The PDK used here is IHP SG13G2 with a modified .lib file: the timing, capacitance and power values were changed, while the .lef, .gds and wire RC files are unchanged. All results below are for the modified .lib, and differ from what the original PDK gives.

**src/rtl/vga_sync_decoder.sv**
```systemverilog
// Recovers pixel position from active-high HSync/VSync, verifies frame timing
// and gates delayed colour with a lock indication.
module vga_sync_decoder #(
  parameter int unsigned TOTAL_COLS  = 800,
  parameter int unsigned TOTAL_ROWS  = 525,
  parameter int unsigned ACTIVE_COLS = 640,
  parameter int unsigned ACTIVE_ROWS = 480,
  parameter int unsigned VIDEO_WIDTH = 3,
  parameter int unsigned LOCK_FRAMES = 2
) (
  input  logic                   i_Clk,
  input  logic                   i_Rst_L,
  input  logic                   i_HSync,
  input  logic                   i_VSync,
  input  logic [VIDEO_WIDTH-1:0] i_Red,
  input  logic [VIDEO_WIDTH-1:0] i_Grn,
  input  logic [VIDEO_WIDTH-1:0] i_Blu,
  output logic [9:0]             o_Col_Count,
  output logic [9:0]             o_Row_Count,
  output logic [5:0]             o_Cell_Col,
  output logic [5:0]             o_Cell_Row,
  output logic                   o_Active,
  output logic                   o_Locked,
  output logic                   o_Pixel_Valid,
  output logic [VIDEO_WIDTH-1:0] o_Red,
  output logic [VIDEO_WIDTH-1:0] o_Grn,
  output logic [VIDEO_WIDTH-1:0] o_Blu,
  output logic [7:0]             o_Err_Count
);

  localparam int unsigned CNT_W  = 10;
  localparam int unsigned GOOD_W = 16;
  localparam int unsigned ERR_W  = 8;

  localparam logic [CNT_W-1:0] CNT_MAX  = '1;
  localparam logic [CNT_W-1:0] COL_LAST = CNT_W'(TOTAL_COLS - 1);
  localparam logic [CNT_W-1:0] COL_ACT  = CNT_W'(ACTIVE_COLS - 1);
  localparam logic [CNT_W-1:0] ROW_LAST = CNT_W'(TOTAL_ROWS - 1);
  localparam logic [CNT_W-1:0] ROW_ACT  = CNT_W'(ACTIVE_ROWS - 1);
  localparam logic [ERR_W-1:0] ERR_MAX  = '1;

  typedef enum logic [1:0] {
    SEARCH = 2'd0,
    CHECK  = 2'd1,
    LOCKED = 2'd2
  } state_e;

  // Stage 1 capture plus previous-value copy for edge detection
  logic                   hs_s1_q, vs_s1_q;
  logic                   hs_prev_q, vs_prev_q;
  logic [VIDEO_WIDTH-1:0] red_s1_q, grn_s1_q, blu_s1_q;

  // Stage 2 state and outputs
  state_e                 state_q, state_d;
  logic [GOOD_W-1:0]      good_q, good_d;
  logic [CNT_W-1:0]       col_q, col_d;
  logic [CNT_W-1:0]       row_q, row_d;
  logic [ERR_W-1:0]       err_cnt_q, err_cnt_d;
  logic                   active_q, active_d;
  logic                   locked_q, locked_d;
  logic                   valid_q, valid_d;
  logic [VIDEO_WIDTH-1:0] red_q, red_d;
  logic [VIDEO_WIDTH-1:0] grn_q, grn_d;
  logic [VIDEO_WIDTH-1:0] blu_q, blu_d;

  logic hs_rise, hs_fall, vs_rise, vs_fall;
  logic line_err, width_err, frame_err, any_err;
  logic err_inc;
  logic [31:0] good_inc;

  always_ff @(posedge i_Clk or negedge i_Rst_L) begin
    if (!i_Rst_L) begin
      hs_s1_q   <= 1'b0;
      vs_s1_q   <= 1'b0;
      hs_prev_q <= 1'b0;
      vs_prev_q <= 1'b0;
      red_s1_q  <= '0;
      grn_s1_q  <= '0;
      blu_s1_q  <= '0;
    end else begin
      hs_s1_q   <= i_HSync;
      vs_s1_q   <= i_VSync;
      hs_prev_q <= hs_s1_q;
      vs_prev_q <= vs_s1_q;
      red_s1_q  <= i_Red;
      grn_s1_q  <= i_Grn;
      blu_s1_q  <= i_Blu;
    end
  end

  // Edges and timing checks all use the pre-update counter values
  always_comb begin
    hs_rise   = hs_s1_q & ~hs_prev_q;
    hs_fall   = ~hs_s1_q & hs_prev_q;
    vs_rise   = vs_s1_q & ~vs_prev_q;
    vs_fall   = ~vs_s1_q & vs_prev_q;
    line_err  = hs_rise && (col_q != COL_LAST);
    width_err = hs_fall && (col_q != COL_ACT);
    frame_err = (vs_rise && (row_q != ROW_LAST)) ||
                (vs_fall && (row_q != ROW_ACT));
    any_err   = line_err | width_err | frame_err;
  end

  // Position counters run regardless of lock state
  always_comb begin
    col_d = col_q;
    row_d = row_q;
    if (hs_rise) begin
      col_d = '0;
    end else if (col_q != CNT_MAX) begin
      col_d = col_q + CNT_W'(1);
    end
    if (vs_rise) begin
      row_d = '0;
    end else if (hs_rise && (row_q != CNT_MAX)) begin
      row_d = row_q + CNT_W'(1);
    end
  end

  always_comb begin
    state_d  = state_q;
    good_d   = good_q;
    err_inc  = 1'b0;
    good_inc = 32'(good_q) + 32'd1;
    unique case (state_q)
      SEARCH: begin
        if (vs_rise) begin
          state_d = CHECK;
          good_d  = '0;
        end
      end
      CHECK: begin
        if (any_err) begin
          state_d = SEARCH;
          err_inc = 1'b1;
        end else if (vs_rise) begin
          good_d = GOOD_W'(good_inc);
          if (good_inc >= 32'(LOCK_FRAMES)) begin
            state_d = LOCKED;
          end
        end
      end
      LOCKED: begin
        if (any_err) begin
          state_d = SEARCH;
          err_inc = 1'b1;
        end
      end
      default: begin
        state_d = SEARCH;
      end
    endcase
  end

  // Lock follows next state so an error drops it in the detecting cycle
  always_comb begin
    err_cnt_d = err_cnt_q;
    if (err_inc && (err_cnt_q != ERR_MAX)) begin
      err_cnt_d = err_cnt_q + ERR_W'(1);
    end
    active_d = hs_s1_q & vs_s1_q;
    locked_d = (state_d == LOCKED);
    valid_d  = active_d & locked_d;
    red_d    = valid_d ? red_s1_q : '0;
    grn_d    = valid_d ? grn_s1_q : '0;
    blu_d    = valid_d ? blu_s1_q : '0;
  end

  always_ff @(posedge i_Clk or negedge i_Rst_L) begin
    if (!i_Rst_L) begin
      state_q   <= SEARCH;
      good_q    <= '0;
      col_q     <= '0;
      row_q     <= '0;
      err_cnt_q <= '0;
      active_q  <= 1'b0;
      locked_q  <= 1'b0;
      valid_q   <= 1'b0;
      red_q     <= '0;
      grn_q     <= '0;
      blu_q     <= '0;
    end else begin
      state_q   <= state_d;
      good_q    <= good_d;
      col_q     <= col_d;
      row_q     <= row_d;
      err_cnt_q <= err_cnt_d;
      active_q  <= active_d;
      locked_q  <= locked_d;
      valid_q   <= valid_d;
      red_q     <= red_d;
      grn_q     <= grn_d;
      blu_q     <= blu_d;
    end
  end

  assign o_Col_Count   = col_q;
  assign o_Row_Count   = row_q;
  assign o_Cell_Col    = col_q[9:4];
  assign o_Cell_Row    = row_q[9:4];
  assign o_Active      = active_q;
  assign o_Locked      = locked_q;
  assign o_Pixel_Valid = valid_q;
  assign o_Red         = red_q;
  assign o_Grn         = grn_q;
  assign o_Blu         = blu_q;
  assign o_Err_Count   = err_cnt_q;

endmodule

```
**config.mk**
```make
export PLATFORM = ihp-sg13g2
export DESIGN_NAME = vga_sync_decoder
export DESIGN_NICKNAME = d
export VERILOG_FILES = /design/src/rtl/vga_sync_decoder.sv
export SDC_FILE = /design/constraint.sdc
export NUM_CORES = 1
export LEC_CHECK = 0
export BUFFER_PORTS_ARGS = -buffer_cell sg13g2_buf_2
export CAP_MARGIN = 0
export CORE_ASPECT_RATIO = 0.75
export CORE_MARGIN = 20
export CORE_UTILIZATION = 40
export DETAILED_ROUTE_END_ITERATION = 8
export LIB_FILES = /design/modified/sg13g2_stdcell_typ_1p20V_25C.lib
export PLACE_DENSITY = 0.69
export SETUP_SLACK_MARGIN = 0.4
export SYNTH_ARGS = -nofsm -noshare
export SYNTH_HDL_FRONTEND = slang
export SYNTH_SLANG_ARGS = --single-unit
```
**constraint.sdc**
```tcl
create_clock -name i_Clk -period 1.4 [get_ports i_Clk]
set_input_delay 0.14 -clock i_Clk [delete_from_list [all_inputs] [get_ports i_Clk]]
set_output_delay 0.14 -clock i_Clk [all_outputs]
set_load 0.05 [all_outputs]
```
**ihp-sg13g2_excerpts/config.mk**
```make
# Excerpt of ihp-sg13g2/config.mk
# The design's config.mk overrides what is set with ?=.
export DONT_USE_CELLS += \
sg13g2_lgcp_1 \
sg13g2_sighold \
sg13g2_slgcp_1 \
sg13g2_dfrbp_2
export IO_PLACER_V ?= Metal2
export IO_PLACER_H ?= Metal3
export MIN_ROUTING_LAYER    ?= Metal2
export MAX_ROUTING_LAYER    ?= Metal5
```
**ihp-sg13g2_excerpts/tech.lef**
```lef
# Excerpt of ihp-sg13g2/lef/sg13g2_tech.lef
LAYER Metal1
  TYPE ROUTING ;
  DIRECTION HORIZONTAL ;
  PITCH 0.42 ;
  WIDTH 0.16 ;
END Metal1
LAYER Metal2
  TYPE ROUTING ;
  DIRECTION VERTICAL ;
  PITCH 0.48 ;
  WIDTH 0.20 ;
END Metal2
LAYER Metal3
  TYPE ROUTING ;
  DIRECTION HORIZONTAL ;
  PITCH 0.42 ;
  WIDTH 0.20 ;
END Metal3
LAYER Metal4
  TYPE ROUTING ;
  DIRECTION VERTICAL ;
  PITCH 0.48 ;
  WIDTH 0.20 ;
END Metal4
LAYER Metal5
  TYPE ROUTING ;
  DIRECTION HORIZONTAL ;
  PITCH 0.42 ;
  WIDTH 0.20 ;
END Metal5
# Excerpt of ihp-sg13g2/lef/sg13g2_stdcell.lef
SITE CoreSite
  CLASS CORE ;
  SIZE 0.48 BY 3.78 ;
END CoreSite
```
**ihp-sg13g2_excerpts/setRC.tcl**
```tcl
# Excerpt of ihp-sg13g2/setRC.tcl
# kohm/um and pF/um, for estimates until the routed wires are extracted.
set_layer_rc -layer Metal2 -resistance 2.53519E-03 -capacitance 1.69121E-04
set_layer_rc -layer Metal3 -resistance 1.54329E-03 -capacitance 1.82832E-04
set_layer_rc -layer Metal4 -resistance 6.31424E-04 -capacitance 1.66454E-04
set_layer_rc -layer Metal5 -resistance 6.84051E-04 -capacitance 8.57431E-05
set_wire_rc -signal -resistance 2.07259E-03 -capacitance 1.73072E-04
set_wire_rc -clock -resistance 2.48603E-03 -capacitance 1.44812E-04
```
**ihp-sg13g2_excerpts/modified/cells.lib**
```liberty
/* Modified .lib (not the original IHP SG13G2 values) */
/* An excerpt, not the whole library; the values are the modified ones that the flow read. It holds,
   for a selection of cell families, the type with the most instances after synthesis of the first
   run. Some cells of the worst setup path after layout of the first run are included. Delay tables
   are given for some arcs of that path, cut to the rows and columns near its slews and loads. Of an
   arc's conditions, only those that set its delay on the path are kept. Further tables are
   examples, with their first few index points only. Other cells, attributes and tables are omitted.
   */
/* /design/modified/sg13g2_stdcell_typ_1p20V_25C.lib (modified) */
library (sg13g2_stdcell_typ_1p20V_25C) {
  delay_model : table_lookup;
  capacitive_load_unit (1,pf);
  leakage_power_unit : "1pW";
  time_unit : "1ns";
  voltage_unit : "1V";
  input_threshold_pct_fall : 50;
  input_threshold_pct_rise : 50;
  nom_voltage : 1.2;
  output_threshold_pct_fall : 50;
  output_threshold_pct_rise : 50;
  slew_lower_threshold_pct_fall : 20;
  slew_lower_threshold_pct_rise : 20;
  slew_upper_threshold_pct_fall : 80;
  slew_upper_threshold_pct_rise : 80;
  power_lut_template (POWER_7x7ds1) {
    variable_1 : input_transition_time;
    variable_2 : total_output_net_capacitance;
  }
  lu_table_template (TIMING_DELAY_7x7ds1) {
    variable_1 : input_net_transition;
    variable_2 : total_output_net_capacitance;
  }
  power_lut_template (passive_POWER_7x1ds1) {
    variable_1 : input_transition_time;
  }
  cell (sg13g2_a21oi_1) {
    area : 9.072;
    cell_leakage_power : 170.571;
    pin (Y) {
      direction : "output";
      function : "!((A1*A2)+B1)";
      max_capacitance : 0.3;
    }
    pin (A1) {
      direction : "input";
      capacitance : 0.00424963;
      rise_capacitance : 0.00421015;
      fall_capacitance : 0.00428911;
    }
    pin (A2) {
      direction : "input";
      capacitance : 0.00429978;
      rise_capacitance : 0.00436511;
      fall_capacitance : 0.00423446;
    }
    pin (B1) {
      direction : "input";
      capacitance : 0.00405839;
      rise_capacitance : 0.00415781;
      fall_capacitance : 0.00395898;
    }
  }
  cell (sg13g2_a221oi_1) {
    area : 14.5152;
    pin (Y) {
      direction : "output";
      function : "!((A1*A2)+(B1*B2)+C1)";
      max_capacitance : 0.3;
      timing () {
        related_pin : "B1";
        timing_sense : negative_unate;
        timing_type : combinational;
        when : "(A1 * !A2 * B2 * !C1)";
        cell_rise (TIMING_DELAY_7x7ds1) {
          index_1 ("0.0186, 0.0966, 0.174, 0.3294");
          index_2 ("0.001, 0.0234");
          values ( \
            "0.0916182, 0.284383", \
            "0.117221, 0.312912", \
            "0.135923, 0.33784", \
            "0.16314, 0.386189" \
          );
        }
      }
    }
    pin (A1) {
      direction : "input";
      capacitance : 0.00418284;
      rise_capacitance : 0.00414716;
      fall_capacitance : 0.00421851;
    }
    pin (A2) {
      direction : "input";
      capacitance : 0.00423348;
      rise_capacitance : 0.00430157;
      fall_capacitance : 0.00416541;
    }
    pin (B1) {
      direction : "input";
      capacitance : 0.00412359;
      rise_capacitance : 0.00411186;
      fall_capacitance : 0.00413532;
    }
    pin (B2) {
      direction : "input";
      capacitance : 0.00425903;
      rise_capacitance : 0.0043502;
      fall_capacitance : 0.00416788;
    }
    pin (C1) {
      direction : "input";
      capacitance : 0.00402682;
      rise_capacitance : 0.00413605;
      fall_capacitance : 0.00391759;
    }
  }
  cell (sg13g2_and2_1) {
    area : 9.072;
    cell_leakage_power : 133.482;
    pin (X) {
      direction : "output";
      function : "(A*B)";
      max_capacitance : 0.3;
      internal_power () {
        related_pin : "B";
        rise_power (POWER_7x7ds1) {
          index_1 ("0.0186, 0.0966, 0.174");
          index_2 ("0.001, 0.0234");
          values ( \
            "0.00460884, 0.00484622", \
            "0.00446344, 0.00467593", \
            "0.00443695, 0.00461408" \
          );
        }
      }
    }
    pin (A) {
      direction : "input";
      capacitance : 0.00312735;
      rise_capacitance : 0.00312958;
      fall_capacitance : 0.00312511;
    }
    pin (B) {
      direction : "input";
      capacitance : 0.00311943;
      rise_capacitance : 0.00318508;
      fall_capacitance : 0.00305377;
    }
  }
  cell (sg13g2_and4_2) {
    area : 16.3296;
    pin (X) {
      direction : "output";
      function : "(A*B*C*D)";
      max_capacitance : 0.6;
      timing () {
        related_pin : "B";
        timing_sense : positive_unate;
        timing_type : combinational;
        cell_rise (TIMING_DELAY_7x7ds1) {
          index_1 ("0.0966, 0.174");
          index_2 ("0.001, 0.0468");
          values ( \
            "0.158759, 0.243289", \
            "0.181098, 0.266586" \
          );
        }
      }
    }
    pin (A) {
      direction : "input";
      capacitance : 0.00291961;
      rise_capacitance : 0.00290889;
      fall_capacitance : 0.00293035;
    }
    pin (B) {
      direction : "input";
      capacitance : 0.00306587;
      rise_capacitance : 0.00311402;
      fall_capacitance : 0.00301774;
    }
    pin (C) {
      direction : "input";
      capacitance : 0.00306318;
      rise_capacitance : 0.00312271;
      fall_capacitance : 0.00300365;
    }
    pin (D) {
      direction : "input";
      capacitance : 0.00307143;
      rise_capacitance : 0.00314254;
      fall_capacitance : 0.00300033;
    }
  }
  cell (sg13g2_buf_1) {
    area : 7.2576;
    cell_leakage_power : 137.896;
    pin (X) {
      direction : "output";
      function : "A";
      max_capacitance : 0.3;
      timing () {
        related_pin : "A";
        timing_sense : positive_unate;
        timing_type : combinational;
        cell_fall (TIMING_DELAY_7x7ds1) {
          index_1 ("0.0186, 0.0966, 0.174, 0.3294");
          index_2 ("0.001, 0.0234, 0.039");
          values ( \
            "0.031092, 0.0636557, 0.0842367", \
            "0.050434, 0.0838602, 0.10448", \
            "0.0621984, 0.0964438, 0.117128", \
            "0.0783077, 0.114808, 0.135436" \
          );
        }
      }
    }
    pin (A) {
      direction : "input";
      capacitance : 0.00319138;
      rise_capacitance : 0.00323275;
      fall_capacitance : 0.00315001;
    }
  }
  cell (sg13g2_dfrbpq_1) {
    area : 48.9888;
    cell_leakage_power : 484.99;
    pin (Q) {
      direction : "output";
      function : "IQ";
      max_capacitance : 0.3;
    }
    pin (CLK) {
      direction : "input";
      capacitance : 0.00368367;
      rise_capacitance : 0.00394924;
      fall_capacitance : 0.00337385;
      internal_power () {
        rise_power (passive_POWER_7x1ds1) {
          index_1 ("0.0186, 0.0966, 0.174");
          values ( \
            "0.00662808, 0.0063963, 0.00641214" \
          );
        }
      }
    }
    pin (D) {
      direction : "input";
      capacitance : 0.00188809;
      rise_capacitance : 0.00187467;
      fall_capacitance : 0.00190153;
    }
    pin (RESET_B) {
      direction : "input";
      capacitance : 0.00676526;
      rise_capacitance : 0.00677846;
      fall_capacitance : 0.00675425;
    }
    ff (IQ,IQN) {
      clear : "RESET_B'";
      clocked_on : "CLK";
      next_state : "D";
    }
  }
  cell (sg13g2_dfrbpq_2) {
    area : 50.8032;
    pin (Q) {
      direction : "output";
      function : "IQ";
      max_capacitance : 0.6;
      timing () {
        related_pin : "CLK";
        timing_sense : non_unate;
        timing_type : rising_edge;
        cell_rise (TIMING_DELAY_7x7ds1) {
          index_1 ("0.0186, 0.0966");
          index_2 ("0.001, 0.0468");
          values ( \
            "0.102162, 0.145939", \
            "0.125067, 0.168839" \
          );
        }
      }
    }
    pin (CLK) {
      direction : "input";
      capacitance : 0.00369615;
      rise_capacitance : 0.00396216;
      fall_capacitance : 0.00338579;
    }
    pin (D) {
      direction : "input";
      capacitance : 0.00189296;
      rise_capacitance : 0.00187973;
      fall_capacitance : 0.00190621;
    }
    pin (RESET_B) {
      direction : "input";
      capacitance : 0.00682386;
      rise_capacitance : 0.00683764;
      fall_capacitance : 0.00681238;
    }
    ff (IQ,IQN) {
      clear : "RESET_B'";
      clocked_on : "CLK";
      next_state : "D";
    }
  }
  cell (sg13g2_inv_1) {
    area : 5.4432;
    cell_leakage_power : 86.9444;
    pin (Y) {
      direction : "output";
      function : "!(A)";
      max_capacitance : 0.3;
      timing () {
        related_pin : "A";
        timing_sense : negative_unate;
        timing_type : combinational;
        cell_rise (TIMING_DELAY_7x7ds1) {
          index_1 ("0.0186, 0.0966");
          index_2 ("0.001, 0.0234, 0.039");
          values ( \
            "0.0125445, 0.0517871, 0.0781636", \
            "0.0242984, 0.0777012, 0.105129" \
          );
        }
      }
    }
    pin (A) {
      direction : "input";
      capacitance : 0.00401443;
      rise_capacitance : 0.00408688;
      fall_capacitance : 0.00394199;
    }
  }
  cell (sg13g2_mux2_1) {
    area : 18.144;
    cell_leakage_power : 386.752;
    pin (X) {
      direction : "output";
      function : "(!S*A0)+(S*A1)";
      max_capacitance : 0.3;
      timing () {
        related_pin : "A0";
        timing_sense : positive_unate;
        timing_type : combinational;
        cell_rise (TIMING_DELAY_7x7ds1) {
          index_1 ("0.0186, 0.0966, 0.174");
          index_2 ("0.001, 0.0234");
          values ( \
            "0.068431, 0.1296", \
            "0.0991918, 0.160649", \
            "0.120124, 0.182355" \
          );
        }
      }
    }
    pin (A0) {
      direction : "input";
      capacitance : 0.00375374;
      rise_capacitance : 0.00381106;
      fall_capacitance : 0.00369641;
    }
    pin (A1) {
      direction : "input";
      capacitance : 0.00389422;
      rise_capacitance : 0.00395132;
      fall_capacitance : 0.00383713;
    }
    pin (S) {
      direction : "input";
      capacitance : 0.00681792;
      rise_capacitance : 0.0068804;
      fall_capacitance : 0.00675544;
    }
  }
  cell (sg13g2_nand2_1) {
    area : 7.2576;
    cell_leakage_power : 117.806;
    pin (Y) {
      direction : "output";
      function : "!(A*B)";
      max_capacitance : 0.3;
      internal_power () {
        related_pin : "B";
        rise_power (POWER_7x7ds1) {
          index_1 ("0.0186, 0.0966, 0.174");
          index_2 ("0.001, 0.0234");
          values ( \
            "0.00140025, 0.00150616", \
            "0.00129074, 0.00140844", \
            "0.00137425, 0.00136417" \
          );
        }
      }
    }
    pin (A) {
      direction : "input";
      capacitance : 0.00320338;
      rise_capacitance : 0.00324968;
      fall_capacitance : 0.00315708;
    }
    pin (B) {
      direction : "input";
      capacitance : 0.00330571;
      rise_capacitance : 0.00343659;
      fall_capacitance : 0.00317482;
    }
  }
  cell (sg13g2_nand4_1) {
    area : 10.8864;
    pin (Y) {
      direction : "output";
      function : "!(A*B*C*D)";
      max_capacitance : 0.3;
      timing () {
        related_pin : "C";
        timing_sense : negative_unate;
        timing_type : combinational;
        cell_fall (TIMING_DELAY_7x7ds1) {
          index_1 ("0.0186, 0.0966");
          index_2 ("0.001, 0.0234");
          values ( \
            "0.0791897, 0.257114", \
            "0.10484, 0.287102" \
          );
        }
      }
    }
    pin (A) {
      direction : "input";
      capacitance : 0.00318684;
      rise_capacitance : 0.00322174;
      fall_capacitance : 0.00315193;
    }
    pin (B) {
      direction : "input";
      capacitance : 0.00334148;
      rise_capacitance : 0.00344875;
      fall_capacitance : 0.0032342;
    }
    pin (C) {
      direction : "input";
      capacitance : 0.00336227;
      rise_capacitance : 0.00348365;
      fall_capacitance : 0.00324089;
    }
    pin (D) {
      direction : "input";
      capacitance : 0.00332927;
      rise_capacitance : 0.00346461;
      fall_capacitance : 0.00319394;
    }
  }
  cell (sg13g2_nor2_1) {
    area : 7.2576;
    cell_leakage_power : 135.995;
    pin (Y) {
      direction : "output";
      function : "!(A+B)";
      max_capacitance : 0.3;
    }
    pin (A) {
      direction : "input";
      capacitance : 0.00328393;
      rise_capacitance : 0.00325315;
      fall_capacitance : 0.00331471;
    }
    pin (B) {
      direction : "input";
      capacitance : 0.00315258;
      rise_capacitance : 0.00323219;
      fall_capacitance : 0.00307297;
    }
  }
  cell (sg13g2_nor4_2) {
    area : 21.7728;
    pin (Y) {
      direction : "output";
      function : "!(A+B+C+D)";
      max_capacitance : 0.6;
      timing () {
        related_pin : "A";
        timing_sense : negative_unate;
        timing_type : combinational;
        cell_rise (TIMING_DELAY_7x7ds1) {
          index_1 ("0.0186, 0.0966");
          index_2 ("0.001, 0.0468, 0.078");
          values ( \
            "0.104532, 0.362947, 0.536264", \
            "0.12846, 0.387393, 0.561332" \
          );
        }
      }
    }
    pin (A) {
      direction : "input";
      capacitance : 0.00621959;
      rise_capacitance : 0.00614774;
      fall_capacitance : 0.00629143;
    }
    pin (B) {
      direction : "input";
      capacitance : 0.00617453;
      rise_capacitance : 0.00615579;
      fall_capacitance : 0.00619326;
    }
    pin (C) {
      direction : "input";
      capacitance : 0.00612582;
      rise_capacitance : 0.00615616;
      fall_capacitance : 0.00609549;
    }
    pin (D) {
      direction : "input";
      capacitance : 0.00597669;
      rise_capacitance : 0.00617617;
      fall_capacitance : 0.0057772;
    }
  }
  cell (sg13g2_o21ai_1) {
    area : 9.072;
    cell_leakage_power : 210.222;
    pin (Y) {
      direction : "output";
      function : "!((A1+A2)*B1)";
      max_capacitance : 0.3;
      timing () {
        related_pin : "A2";
        timing_sense : negative_unate;
        timing_type : combinational;
        cell_fall (TIMING_DELAY_7x7ds1) {
          index_1 ("0.0966, 0.174");
          index_2 ("0.001, 0.0234");
          values ( \
            "0.0631913, 0.170428", \
            "0.076024, 0.199629" \
          );
        }
      }
    }
    pin (A1) {
      direction : "input";
      capacitance : 0.00418072;
      rise_capacitance : 0.00429558;
      fall_capacitance : 0.00406586;
    }
    pin (A2) {
      direction : "input";
      capacitance : 0.00414234;
      rise_capacitance : 0.00437415;
      fall_capacitance : 0.00391054;
    }
    pin (B1) {
      direction : "input";
      capacitance : 0.00397994;
      rise_capacitance : 0.00409153;
      fall_capacitance : 0.00386835;
    }
  }
  cell (sg13g2_or4_1) {
    area : 14.5152;
    cell_leakage_power : 111.698;
    pin (X) {
      direction : "output";
      function : "(A+B+C+D)";
      max_capacitance : 0.3;
      timing () {
        related_pin : "A";
        timing_sense : positive_unate;
        timing_type : combinational;
        cell_rise (TIMING_DELAY_7x7ds1) {
          index_1 ("0.0186, 0.0966");
          index_2 ("0.001, 0.0234, 0.039");
          values ( \
            "0.0412055, 0.0836865, 0.110639", \
            "0.0674843, 0.109872, 0.136834" \
          );
        }
      }
    }
    pin (A) {
      direction : "input";
      capacitance : 0.00383002;
      rise_capacitance : 0.00384951;
      fall_capacitance : 0.00381053;
    }
    pin (B) {
      direction : "input";
      capacitance : 0.00369578;
      rise_capacitance : 0.00374773;
      fall_capacitance : 0.00364385;
    }
    pin (C) {
      direction : "input";
      capacitance : 0.0036473;
      rise_capacitance : 0.00372275;
      fall_capacitance : 0.00357186;
    }
    pin (D) {
      direction : "input";
      capacitance : 0.00352579;
      rise_capacitance : 0.00368012;
      fall_capacitance : 0.00337145;
    }
  }
  cell (sg13g2_xor2_1) {
    area : 14.5152;
    cell_leakage_power : 316.037;
    pin (X) {
      direction : "output";
      function : "(A^B)";
      max_capacitance : 0.3;
      timing () {
        related_pin : "A";
        timing_sense : non_unate;
        timing_type : combinational;
        cell_rise (TIMING_DELAY_7x7ds1) {
          index_1 ("0.0186, 0.0966, 0.174");
          index_2 ("0.001, 0.0234");
          values ( \
            "0.0387593, 0.12584", \
            "0.0576441, 0.147686", \
            "0.069201, 0.166076" \
          );
        }
      }
    }
    pin (A) {
      direction : "input";
      capacitance : 0.00677942;
      rise_capacitance : 0.00686011;
      fall_capacitance : 0.00669872;
    }
    pin (B) {
      direction : "input";
      capacitance : 0.00606002;
      rise_capacitance : 0.00615579;
      fall_capacitance : 0.00596425;
    }
  }
}
```
The following results are with the modified .lib, not the original.
* Use of the excerpt's cells after synthesis of the first run *
cells by type
  cell type                      number  area (um^2)
  dfrbpq_1                       70      3,429.2
  nand2_1                        26      188.7
  nor2_1                         25      181.4
  and2_1                         23      208.7
  nand4_1                        22      239.5
  o21ai_1                        20      181.4
  buf_1                          18      130.6
  inv_1                          17      92.5
  xor2_1                         12      174.2
  a21oi_1                        11      99.8
  or4_1                          4       58.1
  a221oi_1                       3       43.5
  mux2_1                         2       36.3
  nor4_2                         1       21.8
  and4_2                         1       16.3
  types not in the excerpt (15)  83      868.8
  all cells                      338     5,970.9

* Slew, load and delay along the final worst setup path of the first run *
Extracted parasitics: loads include the wires, and delays are computed at the effective capacitance, not at the whole load.

start of the path
  path kind = reg2reg
  launch clock arrival = 0.1857 ns

arcs
  cell type  pins      transitions   input wire delay (ns)  input transition (ns)  fanout  load (pF)  cell delay (ns)  output arrival (ns)
  dfrbpq_2   CLK -> Q  rise -> rise  0.0000                 0.0158                 6       0.0276     0.1266           0.3123
  nand4_1    C -> Y    rise -> fall  0.0003                 0.0410                 1       0.0058     0.1247           0.4373
  buf_1      A -> X    fall -> fall  0.0000                 0.0984                 2       0.0158     0.0728           0.5101
  nor4_2     A -> Y    fall -> rise  0.0001                 0.0345                 2       0.0094     0.1567           0.6669
  and4_2     B -> X    rise -> rise  0.0001                 0.1320                 2       0.0087     0.1832           0.8502
  nand3_1    A -> Y    rise -> fall  0.0001                 0.0449                 2       0.0098     0.1076           0.9578
  a221oi_1   B1 -> Y   fall -> rise  0.0001                 0.1038                 1       0.0078     0.1787           1.1366
  o21ai_1    A2 -> Y   rise -> fall  0.0001                 0.1547                 1       0.0028     0.0825           1.2192

at the end point
  data arrival time = 1.2192 ns
  required time = 1.5162 ns
  path slack = 0.2970 ns

The following results are with the modified .lib, not the original.
==> results summary, run 1 <==
The flow ran to the end, but the final reports show violations. The checks that failed: max-fanout violations. The count of endpoints failing hold in the final timing report is 0. The critical path class is register to register. The number of vias in the routed layout came out at between 2000 and 3000. The count of buffers from port buffering came out at 64. The total negative slack for setup checks is 0 ns. The setup clock skew after layout is 0.00611 ns. For this design, the sink count on the clock tree is 70. Of the total synthesized cell area, the portion taken by AND, OR, NAND and NOR gates is 0.267. In the detailed route, the total length drawn on Metal4 is 423 µm. At the end of routability-driven placement, the weighted congestion stood at 0.546.

The final instance count without filler cells is 503. After synthesis, the largest family of logic cells by area is simple AND/OR/NAND/NOR gates. The die boundary width came out at 181 µm.

The max-slew violation count is 0. In this run the count of I/O pins placed on the die edge is 65. The post-synthesis cell type count is 30. Using the TritonRoute via totals, the vias-per-cell ratio works out to 5.95. The placeable core region came out at 0.0144 mm². The number of antenna violations at the first check in global routing is 0.

TritonCTS built the clock tree. The first TritonRoute pass finished after 4 iterations. The number of max-fanout violations in the final report was 1.

The analysis attributes to net switching a power of 0.00148 W. Max-cap violations in this run came to 0. Data arrives at the worst endpoint at 1.22 ns. The post-synthesis to final-layout area growth came out at 38.3%. Setup repair after global routing could not meet its margin everywhere. The post-route clock period utilization is 0.788. The floorplan has 27 rows. The area fraction in compound gates after synthesis is 0.0671. STA classifies the critical path startpoint as a register.

Summing every instance area after synthesis gives 0.00597 mm². The fraction of synthesized cell area in xor and xnor cells came out at 0.0462. The first global-routing pass estimated a little under 20000 µm of wire. After synthesis, the mean cell area works out to between 15 and 20 µm². The post-DP HPWL came out at roughly 8400 µm. After detailed routing, the average wire length per cell comes to between 20 and 25 µm. The final non-filler cell area is 0.00826 mm². The post-synthesis net count came out at 351. The switching share of total power is 0.295. The endpoint identified for the worst register-to-register timing path is good_q[14]. The share of the Yosys chip area taken by registers is 0.574.

The clock share of power came out at 0.499. The cell depth of the worst flop-to-flop path is 7. The data required time at the worst endpoint came out at between 1.5 and 2 ns. The worst hold path belongs to the class primary input to async pin. The number of endpoints failing setup at the final stage came out at 0. The fraction of layout cells with a size suffix above 1 came out at 0.292. The register bit total from synthesis came out at 70.

The overall routed net length came out at 12400 µm. For this configuration, the core starts out at a cell density of 0.416. The internal reg-to-reg setup slack came out at 0.30 ns. The final total power came out at roughly 0.005 W.

The overall die height came out at 146 µm. In the routed design, unresolved DRC markers number 0. In this run, the number of DRC markers left after iteration 0 of detailed routing was 158.

The layout net count came out at 504. The via count of the first global-routing pass came to 3028. The number of cells after detailed placement is 413.

The tapcell count came out at 0. The maximum level of the CTS H-tree is 4. The worst-skew pair later-pin latency is 0.19 ns. The proportion of power drawn by flip-flops and latches is 0.368. The worst register-to-register path begins at good_q[0].

The clock root buffer is buf_8. The number of buffers on the longest clock path came out at 2. The total power per unit cell area came out at 608 mW/mm². The maximum fanout along the worst path is 6. The relative slew slack is 0.904. The transition time of the tightest slew-check pin came out at 0.241 ns. Measured against the total synthesized area, the mux share comes to 0.00608.

The share of total power in combinational logic is 0.133. The clock-pin slew on the worst setup and hold paths is 0.02 ns. The worst vdd rail ir drop came out at 10.7 mV. The overall track demand over capacity in global routing came out at 0.0643. The cell-internal power came out at 0.00354 W.

The largest net degree at the start of global routing came out at 17. The number of antenna diodes came out at 0. The Metal3 routed wirelength is 5250 µm. The number of warnings issued by yosys came out at 1. Based on the critical path, the design can be clocked at up to 907 MHz.

The final critical delay including setup and external delays is 1.10 ns. The capturing element type of the critical path is a register. The total overflow left after global routing is 0. The count of nets left with antenna violations after detail routing came out at 0. The leakage power is 454 nW.

The die covers 0.0264 mm². The clock buffer count from CTS is 17. After detailed placement, the total cell area comes to 0.00666 mm². After detailed routing, the wire length on Metal2 is ~6700 µm. Synthesis handed over a netlist of 338 instances.
## worst max-delay path by stage
| stage | from | endpoint | slack [ns] |
|---|---|---|---|
| after floorplan | o_Col_Count[4] | good_q[10] | 0.21 |
| after global placement | o_Col_Count[4] | good_q[3] | 0.20 |
| after detailed placement | o_Col_Count[4] | good_q[3] | 0.16 |
| after CTS | o_Col_Count[1] | good_q[3] | 0.35 |
| after global routing | good_q[0] | good_q[14] | 0.24 |
| final | good_q[0] | good_q[14] | 0.30 |
## sequential cells by signal, indices dropped and copies added, names as in the netlist, 3 cells and up
signal and flops:
o_Err_Count 8, blu_s1_q 3, o_Col_Count 10, good_q 16, o_Blu 3, o_Grn 3
o_Red 3, o_Row_Count 10, red_s1_q 3, grn_s1_q 3
## layer usage
metal | share of wire | global-route usage | vias up
Metal1 | - | - | 1554
Metal2 | 0.54 | 0.167 | 1343
Metal3 | 0.42 | 0.0982 | 94
Metal4 | 0.034 | 0 | 0
Metal5 | 0 | 0 | -
## critical path: stages (launching register included)
cell and delay, ns:
dfrbpq_2 0.13, nand4_1 0.12, buf_1 0.07, nor4_2 0.16, and4_2 0.18, nand3_1 0.11
a221oi_1 0.18, o21ai_1 0.08
## power by group through the flow
stage | clock [W] | combinational, W | sequential [W]
after floorplan | 0 | 0.000155 | 0.00205
after global placement | 0 | 0.000537 | 0.00187
after detailed placement | 0 | 0.000542 | 0.00188
after CTS | 0.00254 | 0.000641 | 0.00185
after global routing | 0.00263 | 0.000712 | 0.00185
final | 0.00251 | 0.000667 | 0.00185
## cell usage in the layout, fill, tap and decap left out, types with 2 or more instances in the layout
cell type	synthesis	layout
nand2_1	26	22
or2_1	2	2
inv_1	17	27
nand4_1	22	22
o21ai_1	20	20
and4_1	4	3
a21oi_2	0	5
nor3_1	9	7
dlygate4sd3_1	0	11
and2_1	23	22
xnor2_1	7	7
dfrbpq_1	70	53
nor3_2	0	2
nor2b_1	7	6
a221oi_1	3	3
and3_1	5	4
nor2_1	25	20
or4_1	4	4
xor2_1	12	12
dfrbpq_2	0	17
nand3_1	22	22
buf_8	0	7
buf_2	1	79
nor2_2	1	6
and4_2	1	2
mux2_1	2	2
a22oi_1	7	7
nand2b_1	6	6
nand2_2	1	5
nor4_1	9	7
buf_16	0	16
nor4_2	1	3
buf_1	18	60
a21oi_1	11	6
## through the flow
stage	hold slack, ns	util	worst slack (ns)
2_1_floorplan	0.127	-	0.207
3_3_place_gp	0.135	0.464	0.205
3_5_place_dp	0.141	0.464	0.160
4_1_cts	0.0766	0.563	0.354
5_1_grt	0.0811	0.575	0.240
6_report	0.0919	0.575	0.297
## what timing repair did
item | 4_1_cts | 5_1_grt
endpoints found under the hold margin | 11 | 0
pin swaps | 26 | 23
hold buffers | 11 | 0
gates resized for setup | 33 | 13
setup endpoints to repair | 44 | 45
cloned | 0 | 0
setup buffers | 32 | 16
## synth_stat cells
cell type / n / area share
a21oi_1: 11 / 0.017
a221oi_1: 3 / 0.0073
a22oi_1: 7 / 0.013
and2_1: 23 / 0.035
and3_1: 5 / 0.011
and4_1: 4 / 0.0097
and4_2: 1 / 0.0027
buf_1: 18 / 0.022
buf_2: 1 / 0.0015
dfrbpq_1: 70 / 0.57
inv_1: 17 / 0.015
mux2_1: 2 / 0.0061
nand2_1: 26 / 0.032
nand2_2: 1 / 0.0018
nand2b_1: 6 / 0.0091
nand3_1: 22 / 0.033
nand3b_1: 1 / 0.0021
nand4_1: 22 / 0.040
nor2_1: 25 / 0.030
nor2_2: 1 / 0.0018
nor2b_1: 7 / 0.011
nor3_1: 9 / 0.014
nor4_1: 9 / 0.016
nor4_2: 1 / 0.0036
o21ai_1: 20 / 0.030
or2_1: 2 / 0.0030
or2_2: 1 / 0.0018
or4_1: 4 / 0.0097
xnor2_1: 7 / 0.017
xor2_1: 12 / 0.029
## cell type report
type / instances / area (µm²)
sequential: 70 / 3460
clock inverter: 10 / 54.4
inverter: 17 / 92.5
multi-input combinational: 232 / 2410
timing repair buffer: 153 / 1460
clock buffer: 21 / 778
fill: 735 / 6100
## logic make-up (layout without fill, tap and decap cells)
family,count (synthesis),after routing
compound gates,41,41
xor+xnor,19,19
buf+inv,36,201
flops,70,70
mux,2,2
simple gates,170,170
No activity file was read; power rests on OpenSTA's default activity.
==> run 2: changes to the inputs <==
ABC_AREA = 1   (was default)
PLACE_DENSITY = 0.71   (was 0.69)
clock period = 0.9 ns   (was 1.4 ns; I/O delays follow)
The following results are with the modified .lib, not the original.
==> results summary, run 2 <==
The post-synthesis cell type count is 28 (was 30). The count of nets left with antenna violations after detail routing came out at 0 (unchanged). The clock-pin slew on the worst setup and hold paths came out at 0.02 ns (about the same). The number of max-fanout violations in the final report is 1 (unchanged). The max-slew violation count came to 0 (unchanged). The internal reg-to-reg setup slack came out at -0.47 ns (was 0.30 ns). The relative slew slack came out at 0.926 (was 0.904).

The fraction of layout cells with a size suffix above 1 came out at 0.404 (was 0.292). The die boundary width is 180 µm (was 181 µm). The data required time at the worst endpoint came out at 0.99 ns (was 1.52 ns).

The post-DP HPWL came out at 8810 µm (was 8390 µm). The proportion of synthesized chip area in sequential cells is 0.586 (was 0.574). The leading cell type in the layout, fill and taps excluded is buf_1 (was buf_2). The origin of the critical flop-to-flop path is o_Col_Count[0] (was good_q[0]). The capturing element type of the critical path is a register (unchanged).

The largest register by flop count is good_q (unchanged). The final non-filler cell area came to 0.0107 mm² (was 0.00826 mm²). The overall routed net length was 19700 µm (was 12400 µm). The register bit total from synthesis was 70 (unchanged). The setup clock skew after layout came out at 0.0132 ns (was 0.00611 ns). The clock tree from TritonCTS was done (unchanged). Failing checks: max-fanout violations, negative setup slack (was max-fanout violations). The number of antenna violations at the first check in global routing came out at 0 (unchanged). The per-instance average area after synthesis came out at 17.0 µm² (was 17.7 µm²). The overall die area came to 0.0260 mm² (was 0.0264 mm²).

The critical path class is register to register (unchanged). The post-detailed-route wirelength per cell came out at 31.7 µm (was 24.6 µm). The number of vias in the routed layout is 3756 (was 2991). The wire length on Metal2 is 10700 µm (was 6710 µm). The final cell utilization of the core came out at 0.781 (was 0.575). The number of endpoints failing setup at the final stage is 56 (was 0). The clock buffer count from CTS came out at 17 (unchanged). The total of max-cap violations is 0 (unchanged). The count of buffers from port buffering is 64 (unchanged). The instance area after placement came out at 0.00738 mm² (was 0.00666 mm²). The final total power is 0.00877 W (was 0.00502 W). The worst-skew pair later-pin latency came out at 0.20 ns (was 0.19 ns). The layout net count is 622 (was 504). The via count of the first global-routing pass is 3347 (was 3028).

The placeable core region is 0.0137 mm² (was 0.0144 mm²). The post-synthesis net count came out at 358 (was 351). The post-route clock period utilization was 1.52 (was 0.788). The maximum fanout along the worst path came out at 4 (was 6). The tapcell count came out at 0 (unchanged). The leftover overflow at the end of global routing is 0 (unchanged).

The minimum hold slack came to 0.0579 ns (was 0.0919 ns). The endpoint of the worst register-to-register path is good_q[11] (was good_q[14]). The initial core utilization came out at 0.427 (was 0.416). The via count normalized by instance count came out at 6.04 (was 5.95).

The overall die height came out at 145 µm (was 146 µm). Outcome: finished with violations (unchanged). The count of endpoints failing hold in the final timing report came out at 0 (unchanged). The number of antenna diodes came out at 0 (unchanged). Ranking of synthesized cells by instance count: dfrbpq_1, inv_1, nand2_1, nor2_1, o21ai_1 (was dfrbpq_1, nand2_1, nor2_1, and2_1). The cell depth of the worst flop-to-flop path came out at 15 (was 7). The flip-flop count of the largest register after layout is 16 (unchanged). The number of primary I/O pins came out at 65 (unchanged). Commonest cells after routing, fill and taps aside: buf_1, inv_1, buf_2, dfrbpq_1, buf_16 (was buf_2, buf_1, dfrbpq_1, inv_1). The class of the worst hold path is primary input to async pin (unchanged). The main flop type after synthesis is dfrbpq_1 (unchanged).

The clock root buffer is buf_8 (unchanged). The number of buffers on the longest clock path is 2 (unchanged). The routed length on Metal4 came out at 1910 µm (was 423 µm). The most numerous cell in the Yosys netlist is dfrbpq_1 (unchanged). The detailed-route DRC error count came out at 0 (unchanged). The number of warnings issued by yosys is 1 (unchanged). The highest achievable clock rate came out at 731 MHz (was 907 MHz). The arrival time of the worst setup path came out at 1.46 ns (was 1.22 ns). The largest net degree at the start of global routing is 17 (unchanged). The transition time of the tightest slew-check pin came to 0.185 ns (was 0.241 ns). The global placer's final weighted congestion is 0.472 (was 0.546). The cell taking the most area after synthesis is dfrbpq_1 (unchanged). The maximum level of the CTS H-tree was 4 (unchanged). The synthesized netlist cell count came out at 345 (was 338).

The floorplan row count came out at 26 (was 27). The worst vdd rail ir drop is 6.91 mV (was 10.7 mV). The leakage power is 384 nW (was 454 nW).

The first-pass iteration count of the detailed router is 5 (was 4). The post-synthesis to final-layout area growth came out at 82.6% (was 38.3%). The count of clock tree sinks is 70 (unchanged). Top post-synthesis cells by area: dfrbpq_1, inv_1, xnor2_1 (was dfrbpq_1, nand4_1, and2_1). The global-route wire length before repair is 23400 µm (was 19700 µm). The total power per unit cell area came out at 822 mW/mm² (was 608 mW/mm²).

The area fraction of the dominant cell type after synthesis came out at 0.586 (was 0.574). The overall track demand over capacity in global routing was 0.0797 (was 0.0643). The synthesized area is 0.00585 mm² (was 0.00597 mm²).

The startpoint kind of the worst setup timing path is a register (unchanged). The final critical delay including setup and external delays came out at 1.37 ns (was 1.10 ns). The slack of the critical path is -0.468 ns (was 0.297 ns). Setup repair after global routing missed its margin: yes (unchanged). The initial DRC count came out at 355 (was 158).

The total negative slack for setup checks is -19.22 ns (was 0 ns). The Metal3 routed wirelength is 7130 µm (was 5250 µm).
## run 2: changes by cell type after synthesis, sizes merged, moves of 11 or more
cell	previous run	this run
and2	23	0
inv	17	56
nand4	22	3
nor3	9	25
xnor2	7	18
## run 2: worst max path at each step
stage                     depth (start not counted)            from  slack [ns]              to
after floorplan                                  13  o_Col_Count[0]       -0.34  o_Err_Count[2]
after global placement                           15       good_q[1]       -0.26        o_Blu[1]
after detailed placement                         13       good_q[0]       -0.30      good_q[15]
after CTS                                        15  o_Col_Count[0]       -0.28       good_q[0]
after global routing                             15  o_Col_Count[0]       -0.56      good_q[12]
final                                            15  o_Col_Count[0]       -0.47      good_q[11]
## run 2: what timing repair did
action                     in CTS  in global routing
gates resized for setup       175                 63
setup buffers                  35                 30
hold endpoints to repair       11                  0
setup endpoints to repair      94                100
hold buffers                   11                  0
pin swaps                      12                 18
## run 2: layout make-up
type | count | area [µm²]
fillers | 405 | 3000
clock inverters | 10 | 54.4
repair buffers | 261 | 3800
flip-flops and latches | 70 | 3470
clock buffers | 22 | 786
inverters | 56 | 325
multi-input cells | 203 | 2240
## run 2: cell families after synthesis
| logic type | count (synthesis) | share of synthesized area |
|---|---|---|
| compound gates | 38 | 0.0617 |
| xor+xnor | 20 | 0.0496 |
| buf+inv | 72 | 0.0738 |
| flops | 70 | 0.586 |
| simple gates | 145 | 0.228 |
## run 2: layer usage
| layer | GRT usage | share of wire | up-vias |
|---|---|---|---|
| Metal4 | 0.00982 | 0.097 | 4 |
| Metal2 | 0.209 | 0.54 | 1816 |
| Metal1 | - | - | 1702 |
| Metal3 | 0.111 | 0.36 | 234 |
| Metal5 | 0 | 0.00015 | - |
## run 2: where the power goes
| group | internal, W | switching (W) |
|---|---|---|
| Sequential | 0.00272 | 0.000147 |
| Clock | 0.00249 | 0.00155 |
| Combinational | 0.000887 | 0.000974 |
## run 2: worst max-delay path: stages (launching register included)
cell,delay [ns]
dfrbpq_2,0.12
nand2_2,0.07
nor2_2,0.07
nand3_1,0.12
buf_2,0.08
nor2b_2,0.07
nand2_2,0.06
inv_2,0.03
a21oi_2,0.05
nor3_2,0.08
buf_2,0.08
nand2_2,0.08
nor2_2,0.10
buf_2,0.08
nand3_1,0.08
o21ai_1,0.09
## run 2: stage by stage
stage	worst slack, ns	cells
detailed placement	-0.299	514
global route	-0.559	622
floorplan	-0.335	345
finish	-0.468	622
global placement	-0.261	514
CTS	-0.280	592
==> run 3: changes to the inputs <==
ABC_AREA = default   (was 1)
The following results are with the modified .lib, not the original.
==> results summary, run 3 (same netlist as run 1, synthesis figures left out) <==
The worst vdd rail ir drop is 14.2 mV (was 6.91 mV). The final instance count without filler cells came out at 597 (was 622). The internal reg-to-reg setup slack came out at -0.53 ns (was -0.47 ns). The count of buffers from port buffering is 64 (unchanged). The number of buffers on the longest clock path came out at 2 (unchanged). The leakage power is 420 nW (was 384 nW). The flip-flop count of the largest register after layout came out at 16 (unchanged). The fraction of Metal3 tracks used by global routing was 0.123 (was 0.111). The number of endpoints failing setup at the final stage is 55 (was 56). The post-synthesis to final-layout area growth is 82.6% (about the same). The post-DP HPWL is 10000 µm (was 8810 µm). The highest achievable clock rate is 700 MHz (was 731 MHz). The number of vias in the routed layout came out at 4163 (was 3756). The layout net count came out at 597 (was 622). The number of cells after detailed placement was 502 (was 514). The global-route wire length before repair is 27000 µm (was 23400 µm). The clock root buffer is buf_8 (unchanged). The clock-pin slew on the worst setup and hold paths came to 0.02 ns (about the same).

Outcome: finished with violations (unchanged). The largest register by flop count is good_q (unchanged). The maximum level of the CTS H-tree came to 4 (unchanged). The overall die area is 0.0264 mm² (was 0.0260 mm²). The max-slew violation count is 0 (unchanged). The post-route clock period utilization was 1.59 (was 1.52). The number of antenna violations at the first check in global routing came out at 0 (unchanged). The critical path class is register to register (unchanged).

The proportion of power drawn by flip-flops and latches came to 0.337 (was 0.327). The Metal4 track utilization from global routing came to 0.00650 (was 0.00982). The clock buffer count from CTS came to 17 (unchanged). The total power per unit cell area came out at 800 mW/mm² (was 822 mW/mm²). The first-pass iteration count of the detailed router is 5 (unchanged). The maximum fanout along the worst path is 3 (was 4). The slack of the critical path came out at -0.528 ns (was -0.468 ns). The capturing element type of the critical path was a register (unchanged). The overall die height came to 146 µm (was 145 µm). The count of clock tree sinks was 70 (unchanged). The data required time at the worst endpoint is 1.00 ns (was 0.99 ns). Setup repair after global routing missed its margin: yes (unchanged). The setup clock skew after layout is 0.0182 ns (was 0.0132 ns).

The share of total power in combinational logic is 0.201 (was 0.212). The sequential cell area is 0.00349 mm² (was 0.00347 mm²). The busiest metal layer after global routing is Metal2 (unchanged). The placeable core region was 0.0144 mm² (was 0.0137 mm²). Failing checks: max-fanout violations, negative setup slack (unchanged).

The number of max-fanout violations in the final report came out at 1 (unchanged). The floorplan row count came to 27 (was 26). The number of antenna diodes is 0 (unchanged).

The largest net degree at the start of global routing came out at 17 (unchanged). The final critical delay including setup and external delays is 1.43 ns (was 1.37 ns). The leftover overflow at the end of global routing is 0 (unchanged). The filler cell count was 432 (was 405).

The tapcell count was 0 (unchanged). The total of max-cap violations came out at 0 (unchanged). The switching component of the power came out at 0.00271 W (was 0.00267 W). The combined area of the multi-input logic cells came out at 0.00255 mm² (was 0.00224 mm²). The number of primary I/O pins came out at 65 (unchanged). The overall track demand over capacity in global routing came out at 0.0911 (was 0.0797). The worst-skew pair later-pin latency came out at 0.20 ns (about the same).

The via count normalized by instance count came out at 6.97 (was 6.04). The class of the worst hold path is primary input to async pin (unchanged). The Metal2 track demand over resource in global routing was 0.251 (was 0.209). The initial core utilization is 0.416 (was 0.427). The transition time of the tightest slew-check pin is 0.219 ns (was 0.185 ns).

The fraction of layout cells with a size suffix above 1 is 0.404 (about the same). The die boundary width came out at 181 µm (was 180 µm). The overall routed net length came to 22600 µm (was 19700 µm). The startpoint kind of the worst setup timing path is a register (unchanged).

The relative slew slack is 0.913 (was 0.926). The count of endpoints failing hold in the final timing report came out at 0 (unchanged). The arrival time of the worst setup path came to 1.53 ns (was 1.46 ns).

The post-detailed-route wirelength per cell came out at 37.9 µm (was 31.7 µm). The leading cell type in the layout, fill and taps excluded is buf_1 (unchanged). The final total power is 0.00872 W (was 0.00877 W).

The clock share of power is 0.463 (was 0.461). The detailed-route DRC error count came out at 0 (unchanged). The initial DRC count is 572 (was 355). The via count of the first global-routing pass is 3718 (was 3347). The cell-internal power was 0.00601 W (was 0.00610 W).

The global placer's final weighted congestion is 0.532 (was 0.472). Commonest cells after routing, fill and taps aside: buf_1, buf_8, buf_2, buf_16, dfrbpq_1 (was buf_1, inv_1, buf_2, dfrbpq_1, buf_16). The clock tree from TritonCTS is done (unchanged). The switching share of total power came out at 0.311 (was 0.305). The count of nets left with antenna violations after detail routing came out at 0 (unchanged).
-- run 3: critical path: stages (launching register included) --
cell and delay [ns]:
dfrbpq_2 0.11, and4_2 0.17, buf_1 0.06, buf_1 0.05
nand4_1 0.13, buf_1 0.08, a22oi_1 0.11, buf_2 0.08
buf_1 0.07, nand3_1 0.11, buf_2 0.07, o21ai_1 0.15
nand3_1 0.16
-- run 3: power by group through the flow --
stage / registers [W] / clock network [W] / logic [W]
finish: 0.00294 / 0.00403 / 0.00175
global route: 0.00295 / 0.00419 / 0.00181
CTS: 0.00289 / 0.00396 / 0.00152
detailed placement: 0.00285 / 0 / 0.00103
global placement: 0.00284 / 0 / 0.000999
floorplan: 0.00319 / 0 / 0.000243
-- run 3: worst paths after layout --
path                       cells after the start             end            from
hold / removal                                 1  o_Col_Count[6]         i_Rst_L
max in group asynchronous                      3        o_Grn[0]         i_Rst_L
setup / recovery                              12       good_q[5]  o_Col_Count[1]
setup reg to reg                              12       good_q[5]  o_Col_Count[1]
min in group i_Clk                             2         vs_s1_q         i_VSync
hold reg to reg                                1        o_Red[0]     red_s1_q[0]
-- run 3: area by class of cell --
cell class,instances,share of cell area
repair buffers,246,0.361
clock inverters,10,0.00499
clock buffers,22,0.0721
multi-input cells,232,0.234
flip-flops and latches,70,0.320
inverters,17,0.00866
-- run 3: what timing repair did --
| item | CTS | global route |
|---|---|---|
| setup endpoints to repair | 103 | 96 |
| setup buffers | 23 | 29 |
| hold buffers | 11 | 0 |
| gates resized for setup | 227 | 63 |
| endpoints found under the hold margin | 11 | 0 |
| pin swaps | 54 | 43 |
-- run 3: metal layers --
layer,wire length [µm],up-vias
Metal5,31,-
Metal4,3370,10
Metal3,8340,431
Metal2,10900,1973
Metal1,-,1749
-- run 3: stage by stage --
step	hold WS (ns)	setup TNS (ns)	setup WS, ns	utilization	cell area, µm²
finish	0.0559	-15.92	-0.528	0.759	10900
global route	0.0561	-17.45	-0.565	0.759	10900
CTS	0.0499	-4.05	-0.217	0.707	10200
detailed placement	0.144	-5.21	-0.208	0.514	7380
global placement	0.144	-4.14	-0.176	0.514	7380
floorplan	0.110	-7.93	-0.292	-	6050
